**src/rtl/rv32_pkg.sv**
```systemverilog
// Shared RV32I pipeline definitions.
//   REG_ADDR_W / NUM_REGS : architectural register file geometry
//   reg_idx_t             : register index type
//   onehot_reg()          : 32-bit decode of a register index; bit 0 is
//                           always 0 because x0 never holds a value.
package rv32_pkg;

    localparam int REG_ADDR_W = 5;
    localparam int NUM_REGS   = 32;

    typedef logic [REG_ADDR_W-1:0] reg_idx_t;

    function automatic logic [NUM_REGS-1:0] onehot_reg(input reg_idx_t idx);
        logic [NUM_REGS-1:0] v;
        v    = '0;
        v[idx] = 1'b1;
        v[0] = 1'b0;
        return v;
    endfunction

endpackage

```
**src/rtl/load_scoreboard.sv**
```systemverilog
// Load scoreboard for the 3-stage RV32I pipeline.
// Tracks destination registers of loads issued from EX whose data has not
// yet come back from the variable-latency data-memory port, and stalls ID
// when its instruction reads or overwrites one of them, or when it reads the
// destination of a load issuing from EX in the same cycle.
//
// Ports:
//   clk, rst                       clock, synchronous active-high reset
//   rs1_id, rs2_id, uses_rs*_id    ID source operands and their use flags
//   rd_id, reg_write_id            ID destination
//   is_load_id                     ID instruction is a load
//   issue_ex, rd_ex, reg_write_ex,
//   is_load_ex                     EX instruction issuing this cycle
//   rsp_valid, rsp_rd              returning load data and its destination
//   stall_id                       hold PC/IF-ID, bubble into EX
//   pending_mask                   registered pending bitmap (bit 0 always 0)
//   outstanding                    loads in flight
//   full                           outstanding == MAX_OUTSTANDING
//   rsp_err                        sticky protocol error flag
//   stall_cycles                   stall counter
//
// Build option: define LOAD_SCOREBOARD_STATS_EN to count stall cycles in
// stall_cycles (saturating); otherwise stall_cycles is tied to 0.
module load_scoreboard
    import rv32_pkg::*;
#(
    parameter int MAX_OUTSTANDING = 2,
    parameter int CNT_W           = $clog2(MAX_OUTSTANDING + 1)
) (
    input  logic                clk,
    input  logic                rst,
    input  reg_idx_t            rs1_id,
    input  reg_idx_t            rs2_id,
    input  logic                uses_rs1_id,
    input  logic                uses_rs2_id,
    input  reg_idx_t            rd_id,
    input  logic                reg_write_id,
    input  logic                is_load_id,
    input  logic                issue_ex,
    input  reg_idx_t            rd_ex,
    input  logic                reg_write_ex,
    input  logic                is_load_ex,
    input  logic                rsp_valid,
    input  reg_idx_t            rsp_rd,
    output logic                stall_id,
    output logic [NUM_REGS-1:0] pending_mask,
    output logic [CNT_W-1:0]    outstanding,
    output logic                full,
    output logic                rsp_err,
    output logic [31:0]         stall_cycles
);

    localparam logic [CNT_W-1:0] MAX_CNT = CNT_W'(MAX_OUTSTANDING);

    logic [NUM_REGS-1:0] mask_q;
    logic [NUM_REGS-1:0] eff_mask;
    logic [NUM_REGS-1:0] set_vec;
    logic [NUM_REGS-1:0] clr_vec;
    logic [CNT_W-1:0]    cnt_q;
    logic                err_q;
    logic                issue_ld;
    logic                rsp_bad;
    logic                rsp_ok;
    logic                ovf;
    logic                inc;
    logic                ex_use;

    assign issue_ld = issue_ex & is_load_ex;

    // A response is only trusted when something is in flight and, for a real
    // register, its pending bit is set; anything else is flagged and ignored.
    assign rsp_bad = rsp_valid &
                     ((cnt_q == '0) | ((rsp_rd != '0) & ~mask_q[rsp_rd]));
    assign rsp_ok  = rsp_valid & ~rsp_bad;

    assign full = (cnt_q == MAX_CNT);
    // Issuing into a full scoreboard without a freeing response: saturate.
    assign ovf  = issue_ld & full & ~rsp_ok;
    assign inc  = issue_ld & ~ovf;

    assign set_vec = (issue_ld & reg_write_ex) ? onehot_reg(rd_ex) : '0;
    assign clr_vec = rsp_ok ? onehot_reg(rsp_rd) : '0;

    // Register file is write-first: a register returning this cycle is
    // already readable by ID.
    assign eff_mask = mask_q & ~(rsp_valid ? onehot_reg(rsp_rd) : '0);

    // Same-cycle load-use on the load currently in EX; forwarding cannot
    // supply load data this early.
    assign ex_use = issue_ld & reg_write_ex & (rd_ex != '0) &
                    ((uses_rs1_id & (rs1_id == rd_ex)) |
                     (uses_rs2_id & (rs2_id == rd_ex)));

    // eff_mask bit 0 is always 0, so x0 never stalls.
    assign stall_id = (uses_rs1_id  & eff_mask[rs1_id]) |
                      (uses_rs2_id  & eff_mask[rs2_id]) |
                      (reg_write_id & eff_mask[rd_id])  |
                      (is_load_id & full & ~rsp_valid)  |
                      ex_use;

    // Bitmap / counter / error state. Set wins over clear for the same
    // register so a back-to-back reload stays pending.
    always_ff @(posedge clk) begin
        if (rst) begin
            mask_q <= '0;
            cnt_q  <= '0;
            err_q  <= 1'b0;
        end else begin
            mask_q <= (mask_q & ~clr_vec) | set_vec;
            case ({inc, rsp_ok})
                2'b10:   cnt_q <= cnt_q + CNT_W'(1);
                2'b01:   cnt_q <= cnt_q - CNT_W'(1);
                default: cnt_q <= cnt_q;
            endcase
            if (rsp_bad | ovf) begin
                err_q <= 1'b1;
            end
        end
    end

    assign pending_mask = mask_q;
    assign outstanding  = cnt_q;
    assign rsp_err      = err_q;

`ifdef LOAD_SCOREBOARD_STATS_EN
    logic [31:0] stall_cnt_q;

    always_ff @(posedge clk) begin
        if (rst) begin
            stall_cnt_q <= '0;
        end else if (stall_id && (stall_cnt_q != 32'hFFFF_FFFF)) begin
            stall_cnt_q <= stall_cnt_q + 32'd1;
        end
    end

    assign stall_cycles = stall_cnt_q;
`else
    assign stall_cycles = '0;
`endif

endmodule

```
**config.mk**
```make
export PLATFORM = asap7
export DESIGN_NAME = load_scoreboard
export DESIGN_NICKNAME = d
export VERILOG_FILES = /design/src/rtl/rv32_pkg.sv /design/src/rtl/load_scoreboard.sv
export SDC_FILE = /design/constraint.sdc
export NUM_CORES = 1
export LEC_CHECK = 0
export BUFFER_PORTS_ARGS = -buffer_cell BUFx2_ASAP7_75t_R
export CORE_MARGIN = 0.75
export CORE_UTILIZATION = 35
export CORNER = WC
export CTS_CLUSTER_SIZE = 12
export DETAILED_ROUTE_END_ITERATION = 16
export HOLD_SLACK_MARGIN = 10.0
export PLACE_DENSITY = 0.67
export SLEW_MARGIN = 5
export SYNTH_ARGS = -nofsm -noshare
export SYNTH_HDL_FRONTEND = slang
export SYNTH_SLANG_ARGS = --single-unit
```
**constraint.sdc**
```tcl
# times in ps, capacitances in fF
create_clock -name clk -period 835 [get_ports clk]
set_input_delay 167 -clock clk [delete_from_list [all_inputs] [get_ports clk]]
set_output_delay 167 -clock clk [all_outputs]
set_load 1 [all_outputs]
```
# [Word-level counts from Yosys, hierarchy flattened]
# Cells that the tools add are included.
[totals] register_bits=35 input_bits=35 out_inout_bits=69 word_cells=73
[classes] add_sub_neg=2 magnitude_cmp=7 n_eq_ne=5 n_mux=16 n_bitwise=34 reduce_logical=6
[ops] op="$mux 32" n=3
[ops] op="$and 32x32->32" n=2
[ops] op="$not 32->32" n=2
[ops] op="$or 32x32->32" n=1
[ops] op="$lt 5x6->1 const B" n=5
[ops] op="$bmux 1 s5" n=4
[ops] op="$and 1x1->1" n=17
[ops] op="$demux 1 s5" n=2
[ops] op="$eq 5x5->1" n=2
[ops] op="$ge 5x1->1 const B" n=2
[ops] op="$reduce_bool 5->1" n=2
[ops] op="$or 1x1->1" n=7
[ops] op="$mux 1" n=6
[ops] op="$not 1->1" n=5
[ops] op="$eq 2x2->1 const B" n=2
[ops] op="$pmux 2 s2" n=1
[ops] op="$add 2x1->2 const B" n=1
[ops] op="$eq 2x1->1 const B" n=1
[ops] op="$logic_and 1x1->1" n=2
[ops] op="$logic_not 2->1" n=1
[ops] op="$reduce_bool 2->1" n=1
[ops] op="$sub 2x1->2 const B" n=1

# [Longest topological paths before layout]
# Gate-level depths: netlist of the first run.
[depth] ltp_word=14 ltp_mapped=12 depth_no_buf=8

# [Least setup slack after synthesis of the first run]
# Ideal clock, no wire load.
[synth_path] kind="input-to-output" startpoint="input port rsp_rd[4]" endpoint="output port stall_id" arrival_time_ps=571.2 required_time_ps=668.0 path_slack_ps=96.8 cell_stages=9 path_buffers=1 path_cell_list="BUFx4f OR3x1 OR4x1 AND3x1 AO21x1 AO21x1 OA211x2 OA33x2 OR4x1"
[synth_via] elab_chain_cells=14 elab_cells_between_ends=21 cone_classes="order compare: 2; mux: 9; bitwise: 9; reduce/logical: 1"
[synth_rtl] element="start: declaration" line="load_scoreboard.sv:44" source="input reg_idx_t rsp_rd,"
[synth_rtl] element="$lt 5x6->1 (not written as such) or $ge 5x1->1 (tied branches)" line="rv32_pkg.sv:16" source="v[idx] = 1'b1;"
[synth_rtl] element="$logic_and 1x1->1 (not written as such)" line="rv32_pkg.sv:16"
[synth_rtl] element="$mux 1 (not written as such)" line="rv32_pkg.sv:16"
[synth_rtl] element="$demux 1 s5 (*)" line="rv32_pkg.sv:16"
[synth_rtl] element="$mux 32 (*)" line="load_scoreboard.sv:86" source="assign eff_mask = mask_q & ~(rsp_valid ? onehot_reg(rsp_rd) : '0);"
[synth_rtl] element="$not 32->32 (*)" line="load_scoreboard.sv:86"
[synth_rtl] element="$and 32x32->32 (*)" line="load_scoreboard.sv:86"
[synth_rtl] element="$bmux 1 s5, on equally long branches" line="load_scoreboard.sv:95, load_scoreboard.sv:96"
[synth_rtl] element="$mux 1, on equally long branches" line="load_scoreboard.sv:95, load_scoreboard.sv:96"
[synth_rtl] element="$and 1x1->1, on equally long branches" line="load_scoreboard.sv:95, load_scoreboard.sv:96"
[synth_rtl] element="$or 1x1->1" line="load_scoreboard.sv:95" source="assign stall_id = (uses_rs1_id & eff_mask[rs1_id]) |"
[synth_rtl] element="$or 1x1->1 (*)" line="load_scoreboard.sv:96" source="(uses_rs2_id & eff_mask[rs2_id]) |"
[synth_rtl] element="$or 1x1->1 (*)" line="load_scoreboard.sv:97" source="(reg_write_id & eff_mask[rd_id]) |"
[synth_rtl] element="$or 1x1->1 (*)" line="load_scoreboard.sv:98" source="(is_load_id & full & ~rsp_valid) |"
[synth_rtl] element="end: declaration" line="load_scoreboard.sv:45" source="output logic stall_id,"
# Mark *: on every way between the ends. The rest lies on a longest branch, timed or not. The select of a mux whose other input is x is not followed.

# [Worst setup path in the final report of the first run]
[layout_path] startpoint="input port rsp_rd[1]" endpoint="output port stall_id"
# The elaborated chain is that of the path after synthesis.

==> out/metrics.cfg, run 1 <==
[sta]
final_period_minus_worst_setup_slack_ps=820
clock-skew-final_ps=4.92
finalWorstSetupSlack_ps=15.2
maxSlewViolCount=0
slew-limit-headroom_pct=55.3
fin_crit_sh_pct=98.2
worst-slew-pin-transition_ps=143
finalSetupViolCount=0
final_hold_viol_count=0
setup_total_negative_slack_ps=0
maxClockFrequency_ghz=1.22
rsz0062_at_grt=false

[critical_path]
timing.critical_path.slowest_stage_cell=OA33x2
critPathMaxFanout=11
cpMostUsedCell=BUFx2
cpPeakStageDelay_ps=60
worst_r2r_startpoint=pending_mask[24]
reg2reg_to=pending_mask[20]
r2r_setup_slack_ps=262
critPathRequiredTime_ps=668
critPathCaptureType=output pin
cp_cell_sequence=BUFx2, BUFx4f, AND3x2, BUFx3, AND4x1, OR3x1, OA211x2, OAI21x1, AND3x1, OA33x2, OR4x1, BUFx2
startpoint_type=input pin
criticalPathCategory=in -> out
worst-endpoint-arrival_ps=653
depth_of_the_worst_register_to_register_path=8

[placed_design]
placement.setup.worst_slack_ps=10.8
io_buffer_count=70
gp_congestion=0.629
dp.final_hpwl_um=1390
placed_cell_area_um2=64.8

[routing]
detail_route.wirelength.m2_um=629
initialDrtViolationCount=136
route.vias.total=5493
detail_route.vias_per_cell=7.62
detail_route.first_pass.iterations=4
postRouteAntennaNets=0
routedWlPerCell_um=2.38
m4RoutedLength_um=214
drt_wl_total_um=1720
drc=0
wl_m3_um=815

[run_status]
outcome=complete, no violations

[yosys]
synthesis.instances=563
synth_sequential_area_ratio_pct=16.7
netlist-cell-type-count=42
summed_instance_area_of_the_synthesized_netlist_um2=59.4
synth.area.top_cells=DFFHQNx1 17%, OA21x2 10%, OA211x2 7.1%, BUFx2 6.9%, NOR2x1 6.6%
yosys.area.top_type=DFFHQNx1
synthesis.yosys.warnings=1
post-synth-top-area-fraction_pct=16.7
ys_async_sr_fraction_pct=0
post_synth.cell_area_avg_um2=0.106
dominantRegCellSynth=DFFHQNx1
synth-seq-cells=34

[floorplan]
die_area_um2=211
initial_utilization_pct=35.2
core_area_um2=169
io-pin-count=104
num_rows=48
die_w_um=14.5
fp.dieH_um=14.5

[grt]
grt_max_degree=22
grt.total_usage_pct=9.76
grt-ovfl-total=0
grt_pass1_vias=4947
first_pass_grt_wire_length_um=2600

[final_layout]
design.final.nets=660
antennaDiodeCount=0
post_route_cells_drive_above_1_share_pct=39.8
flow.area_growth_from_synthesis_pct=10.3
fin_area_um2=65.5

[run]
max_cap_viol_count=0

[clock_network]
clkLatencyLatePin_ps=80
numCtsBuffers=5
ctsHtreeMaxLevel=2
cts_hold_buffers=0
cts.sink_count=34
worst_setup_hold_path_clk_slew_ps=31
cts.path.max_buffers=2
ctsRootBufferMaster=BUFx4
tritoncts_clock_tree=built

[min_path]
worstHoldStart=rsp_err
hold-path-cell-count=1
worst_hold_path_type=reg -> reg
worstHoldEndpoint=rsp_err

[power_and_ir_drop]
powerDensity_mw_per_mm2=2110
power.ir.vdd_worst_v=0.000688
total_leakage_power_nw=784

-- cell usage after synthesis (all sizes together), types with 2 or more instances --
cell type and number:
OR2 9, AO22 2, AOI211 7, AND2 17, OA21 60, AOI21 8
OR5 5, OR4 10, AO211 2, AO31 2, XNOR2 9, AND4 9
INV 73, NAND2 34, AOI221 2, AO32 5, AND3 33, OAI22 4
DFFHQN 34, OA22 2, OR3 20, OA211 36, AO221 7, NOR3 2
AO21 32, BUF 73, OAI21 9, NOR2 45, AOI22 5, OA33 2
-- worst max path at each step --
stage | from | end | slack, ps | depth (start not counted)
CTS | rsp_rd[1] | stall_id | 9 | 12
floorplan | rsp_rd[4] | stall_id | 97 | 9
global placement | rsp_rd[1] | stall_id | 15 | 12
finish | rsp_rd[1] | stall_id | 15 | 12
global route | rsp_rd[1] | stall_id | 5 | 12
detailed placement | rsp_rd[1] | stall_id | 11 | 12
-- state kept, by name, indices dropped and copies added (netlist names) --
signal / count
outstanding: 2
rsp_err: 1
pending_mask: 31
-- power breakdown --
group | internal, mW | switching, mW
combinational | 0.0322 | 0.0321
sequential | 0.0446 | 0.00565
clock | 0.0103 | 0.0125
total | 0.0872 | 0.0503
-- metrics by stage --
step                total power, mW  hold slack (ps)  cells  utilization (%)
floorplan                     0.104             76.2    595                -
detailed placement            0.116             79.4    714             38.4
global route                  0.143             82.1    721             38.8
CTS                           0.138             80.0    721             38.8
global placement              0.115             79.8    714             38.4
finish                        0.138             79.3    721             38.8
-- timing repair --
| item | 4_1_cts | 5_1_grt |
|---|---|---|
| gates resized for setup | 0 | 2 |
| endpoints found under the hold margin | 0 | 0 |
| setup endpoints to repair | 0 | 1 |
| setup buffers | 0 | 0 |
-- layout make-up --
cell class                      count  area, um2
Tie cell                           33       1.44
Sequential cell                    34       9.91
Inverter                           73       3.22
Clock buffer                        7      0.656
Fill cell                         918        103
Tap cell                           96       2.80
Timing Repair Buffer               96       7.16
Multi-Input combinational cell    382       40.3
-- worst max-delay path, delay by kind of cell --
kind                   cells  cell delay [ps]
buffers and inverters      4              142
AND/OR/NAND/NOR            5              226
AO/OA/AOI/OAI              3              115
-- logic make-up after synthesis --
family	count (synthesis)	share of synthesized area (%)
compound gates	187	36.7
xor+xnor	9	2.43
buf+inv	146	15.4
flops	34	16.7
other cells	1	0.0736
simple gates	186	28.7
-- per-layer routing --
metal / track usage, % / vias to the layer above / share of wire (%)
M1: - / 2028 / -
M2: 22.2 / 2906 / 37
M3: 19.5 / 488 / 47
M4: 3.07 / 71 / 12
M5: 2.44 / 0 / 3.5
M6: 0 / 0 / 0
M7: 0 / - / 0
-- layout by cell type, fill, tap and decap left out, types with 20 or more instances in the layout --
cell type and instances:
OR3x1 20, OA211x2 36, INVx1 71, OA21x2 60
BUFx2 93, TIELOx1 33, AO21x1 32, DFFHQNx1 34
NOR2x1 45, NAND2x1 33, AND3x1 32
Power figures use the tool's default switching activity.
==> run 2, diff against run 1 <==
CORE_UTILIZATION = 42   (was 35)
PLACE_DENSITY = 0.76   (was 0.67)
==> run 2 against run 1 <==
- global-route usage up 1.5 points
- cell area is 0.27% lower
- count of clock-buffer cells in the layout increased by 1
- total power is 3.7% higher
- sequential share of layout area is essentially flat
- wire length shrank 3.3%
- die area decreased by 15%
- cell count fell by 1.4%
- largest cell class unchanged
- highest routed layer unchanged
==> out/metrics.cfg, run 2 (synthesis results as in run 1) <==
[sta]
maxClockFrequency_ghz=1.21
clock-skew-final_ps=4.80
final_hold_viol_count=0
finalSetupViolCount=0
worst-slew-pin-transition_ps=223
slew-limit-headroom_pct=30.3
fin_hold_ws_ps=78.5
rsz0062_at_grt=false
fin_crit_sh_pct=98.8
final_period_minus_worst_setup_slack_ps=825
setup_total_negative_slack_ps=0
maxSlewViolCount=0

[min_path]
worst_hold_path_type=reg -> reg
worstHoldStart=rsp_err

[clock_network]
tritoncts_clock_tree=built
post_cts.resized_instances=0
worst_setup_hold_path_clk_slew_ps=33
clkLatencyLatePin_ps=81
cts.path.max_buffers=2
cts.repair_timing.setup_buffer_count=0
cts_hold_buffers=0
cts.sink_count=34
ctsHtreeMaxLevel=2
numCtsBuffers=5
ctsRootBufferMaster=BUFx4

[power_and_ir_drop]
total_leakage_power_nw=787
powerDensity_mw_per_mm2=2190
power.ir.vdd_worst_v=0.000713

[routing]
postRouteAntennaNets=0
detail_route.first_pass.iterations=4
drc=0
initialDrtViolationCount=185
drt_wl_total_um=1660
detail_route.vias_per_cell=7.81
route.vias.total=5552
routedWlPerCell_um=2.34

[grt]
grt_pass1_vias=5009
grt-ovfl-total=0
grt_util_m3_pct=22.5
gr-usage-m2_pct=25.6
m4_track_utilization_from_global_routing_pct=3.34
first_pass_grt_wire_length_um=2550
grt.busiest_layer=M2
grt_max_degree=28
grt.total_usage_pct=11.2

[placed_design]
gp_congestion=0.630
io_buffer_count=70
placed_cell_area_um2=64.4
dp.final_hpwl_um=1340

[critical_path]
reg2reg_to=pending_mask[8]
criticalPathCategory=in -> out
critPathMaxFanout=12
worst-endpoint-arrival_ps=658
timing.critical_path.from=rsp_rd[1]
critPathRequiredTime_ps=668
worst_r2r_startpoint=pending_mask[24]
worstSetupEndpoint=stall_id
r2r_setup_slack_ps=254
startpoint_type=input pin
critPathCaptureType=output pin
depth_of_the_worst_register_to_register_path=8

[run]
max_cap_viol_count=0

[floorplan]
io-pin-count=104
fp.dieH_um=13.4
num_rows=43
initial_utilization_pct=43.1
core_area_um2=138
die_area_um2=179
die_w_um=13.4

[final_layout]
mostFrequentLayoutCells=92 x BUFx2, 71 x INVx1, 60 x OA21x2
flow.area_growth_from_synthesis_pct=9.99
antennaDiodeCount=0
design.final.nets=659
largest_register_ff_count=31
post_route_cells_drive_above_1_share_pct=39.7
final_common_cell=BUFx2
fin_area_um2=65.3

[run_status]
outcome=complete, no violations

[run 2: per-stage QoR]
| step | power [mW] | util [%] | setup WS [ps] | cells |
|---|---|---|---|---|
| 2_1_floorplan | 0.104 | - | 96.9 | 595 |
| 3_3_place_gp | 0.115 | 46.7 | 26.5 | 703 |
| 3_5_place_dp | 0.116 | 46.7 | 20.3 | 703 |
| 4_1_cts | 0.143 | 47.4 | 19.8 | 711 |
| 5_1_grt | 0.148 | 47.4 | 0.716 | 711 |
| 6_report | 0.143 | 47.4 | 9.81 | 711 |
[run 2: final cells by class]
type,instances,area [um2]
multi-input combinational,382,40.3
timing repair buffer,95,7.04
sequential,34,9.91
fill,750,72.6
clock buffer,8,0.904
tie,33,1.44
inverter,73,3.22
tap,86,2.51
[run 2: power by group]
part           switching (mW)  internal [mW]  total (mW)
clock network          0.0130         0.0150      0.0280
registers             0.00568         0.0446      0.0504
logic                  0.0320         0.0323      0.0650
total                  0.0507         0.0919       0.143
[run 2: worst max-delay path: stages]
cell and delay [ps]:
BUFx2 33, INVx2 18, AND3x1 101, BUFx2 69, NAND2x1 20, AO221x1 51
AND4x1 29, AND3x1 23, OA33x2 56, OR4x1 54, BUFx2 33
[run 2: how the worst min path moves through the flow]
stage | to | slack, ps | depth (start not counted)
detailed placement | rsp_err | 79 | 1
global placement | rsp_err | 79 | 1
global route | rsp_err | 84 | 1
floorplan | rsp_err | 76 | 1
CTS | rsp_err | 80 | 1
finish | rsp_err | 78 | 1
[run 2: metal layers]
metal	part of all wire [%]	routed length [um]
M7	0	0
M6	0	0
M5	4.0	67
M4	15	247
M3	47	782
M2	34	565
==> run 3, diff against run 2 <==
clock period = 994 ps   (was 835 ps; I/O delays follow)
==> run 3 against run 2 <==
- core utilization down 1.0 points
- count of clock-buffer cells in the layout stayed put
- clock skew grew 0.43 ps
- critical path depth is the same
- die area did not move
- worst hold slack better by 0.60 ps
- clock power fell by 16%
- non-clock buffer count fell by 18
- largest cell class unchanged
==> out/metrics.cfg, run 3 (synthesis results as in run 1) <==
[run_status]
outcome=complete, no violations

[final_layout]
design.final.nets=641
antennaDiodeCount=0
finish.utilization_pct=46.3
mostFrequentLayoutCells=78 x BUFx2, 71 x INVx1, 60 x OA21x2
layout.cells.non_filler=693
largest_register_ff_count=31
final_common_cell=BUFx2
flow.area_growth_from_synthesis_pct=7.58
post_route_cells_drive_above_1_share_pct=37.9

[sta]
final_period_minus_worst_setup_slack_ps=908
setup_total_negative_slack_ps=0
maxSlewViolCount=0
fin_crit_sh_pct=91.4
maxClockFrequency_ghz=1.10
slew-limit-headroom_pct=29.4
rsz0062_at_grt=false
final_hold_viol_count=0
finalSetupViolCount=0
finalWorstSetupSlack_ps=85.7
clock-skew-final_ps=5.24
worst-slew-pin-transition_ps=226

[routing]
initialDrtViolationCount=167
drc=0
detail_route.first_pass.iterations=4
routedWlPerCell_um=2.34
postRouteAntennaNets=0
drt_wl_total_um=1620
detail_route.vias_per_cell=7.84
route.vias.total=5433

[critical_path]
worst_path_dominant_cell_family=simple AND/OR/NAND/NOR gates
critPathBufInv=4
cp_cell_sequence=BUFx2, INVx1, AND3x1, BUFx2, NAND2x1, AO221x1, AND4x1, AND3x1, OA33x2, OR4x1, BUFx2
critPathRequiredTime_ps=795
worst-endpoint-arrival_ps=710
cpMostUsedCell=BUFx2
critPathCaptureType=output pin
cpPeakStageDelay_ps=105
criticalPathCategory=in -> out
startpoint_type=input pin
critPathMaxFanout=13
timing.critical_path.slowest_stage_cell=AND3x1

[clock_network]
numCtsBuffers=5
clkLatencyLatePin_ps=80
cts_hold_buffers=0
worst_setup_hold_path_clk_slew_ps=33
cts.repair_timing.setup_buffer_count=0
post_cts.resized_instances=0
ctsRootBufferMaster=BUFx4
ctsHtreeMaxLevel=2
cts.sink_count=34
tritoncts_clock_tree=built
cts.path.max_buffers=2

[floorplan]
die_area_um2=179
initial_utilization_pct=43.1
die_w_um=13.4
core_area_um2=138
fp.dieH_um=13.4
io-pin-count=104
num_rows=43

[grt]
grt-ovfl-total=0
grt_pass1_vias=4755
grt_max_degree=36
grt.total_usage_pct=10.7
first_pass_grt_wire_length_um=2470

[power_and_ir_drop]
power.ir.vdd_worst_v=0.000696
total_leakage_power_nw=759
powerDensity_mw_per_mm2=1870

[placed_design]
io_buffer_count=70
gp_congestion=0.599
placement.setup.worst_slack_ps=93.7
dp.final_hpwl_um=1290
numPlacedInstances=685

[min_path]
worst_hold_path_type=reg -> reg

[run]
max_cap_viol_count=0

-- run 3: changes by cell type in the layout (fill, tap and decap cells not counted), sizes merged --
| cell | previous run | this run |
|---|---|---|
| BUF | 103 | 85 |
-- run 3: per-layer routing --
metal / up-vias / share of wire [%] / routed length, um / global-route usage, %
M7: - / 0 / 0 / 0
M6: 0 / 0 / 0 / 0
M5: 0 / 3.6 / 59 / 2.63
M4: 69 / 14 / 232 / 3.02
M3: 553 / 47 / 767 / 21.1
M2: 2820 / 35 / 563 / 25.3
M1: 1991 / - / - / -
-- run 3: area by class of cell --
type	count	area, um2
Tap cell	86	2.51
Clock buffer	8	0.904
Tie cell	33	1.44
Inverter	73	3.22
Fill cell	766	74.0
Timing Repair Buffer	77	5.61
Multi-Input combinational cell	382	40.3
Sequential cell	34	9.91
-- run 3: per-stage QoR --
step,power (mW),hold WS (ps),instance area (um2)
final,0.119,79.1,63.9
after global routing,0.123,84.1,63.9
after CTS,0.119,79.9,63.9
after detailed placement,0.0961,79.6,63.0
after global placement,0.0956,79.3,63.0
after floorplan,0.0875,76.2,60.8
-- run 3: path summary, 6_finish.rpt --
| kind | startpoint | to | slack (ps) | cells after the start |
|---|---|---|---|---|
| setup / recovery | rsp_rd[0] | stall_id | 86 | 11 |
| hold / removal | rsp_err | rsp_err | 79 | 1 |
| hold reg to reg | rsp_err | rsp_err | 79 | 1 |
| setup reg to reg | pending_mask[20] | outstanding[0] | 402 | 8 |
-- run 3: power breakdown --
group | leakage, nW | internal [mW] | switching (mW)
sequential | 90.7 | 0.0375 | 0.00487
combinational | 653 | 0.0263 | 0.0265
clock | 15.3 | 0.0126 | 0.0110
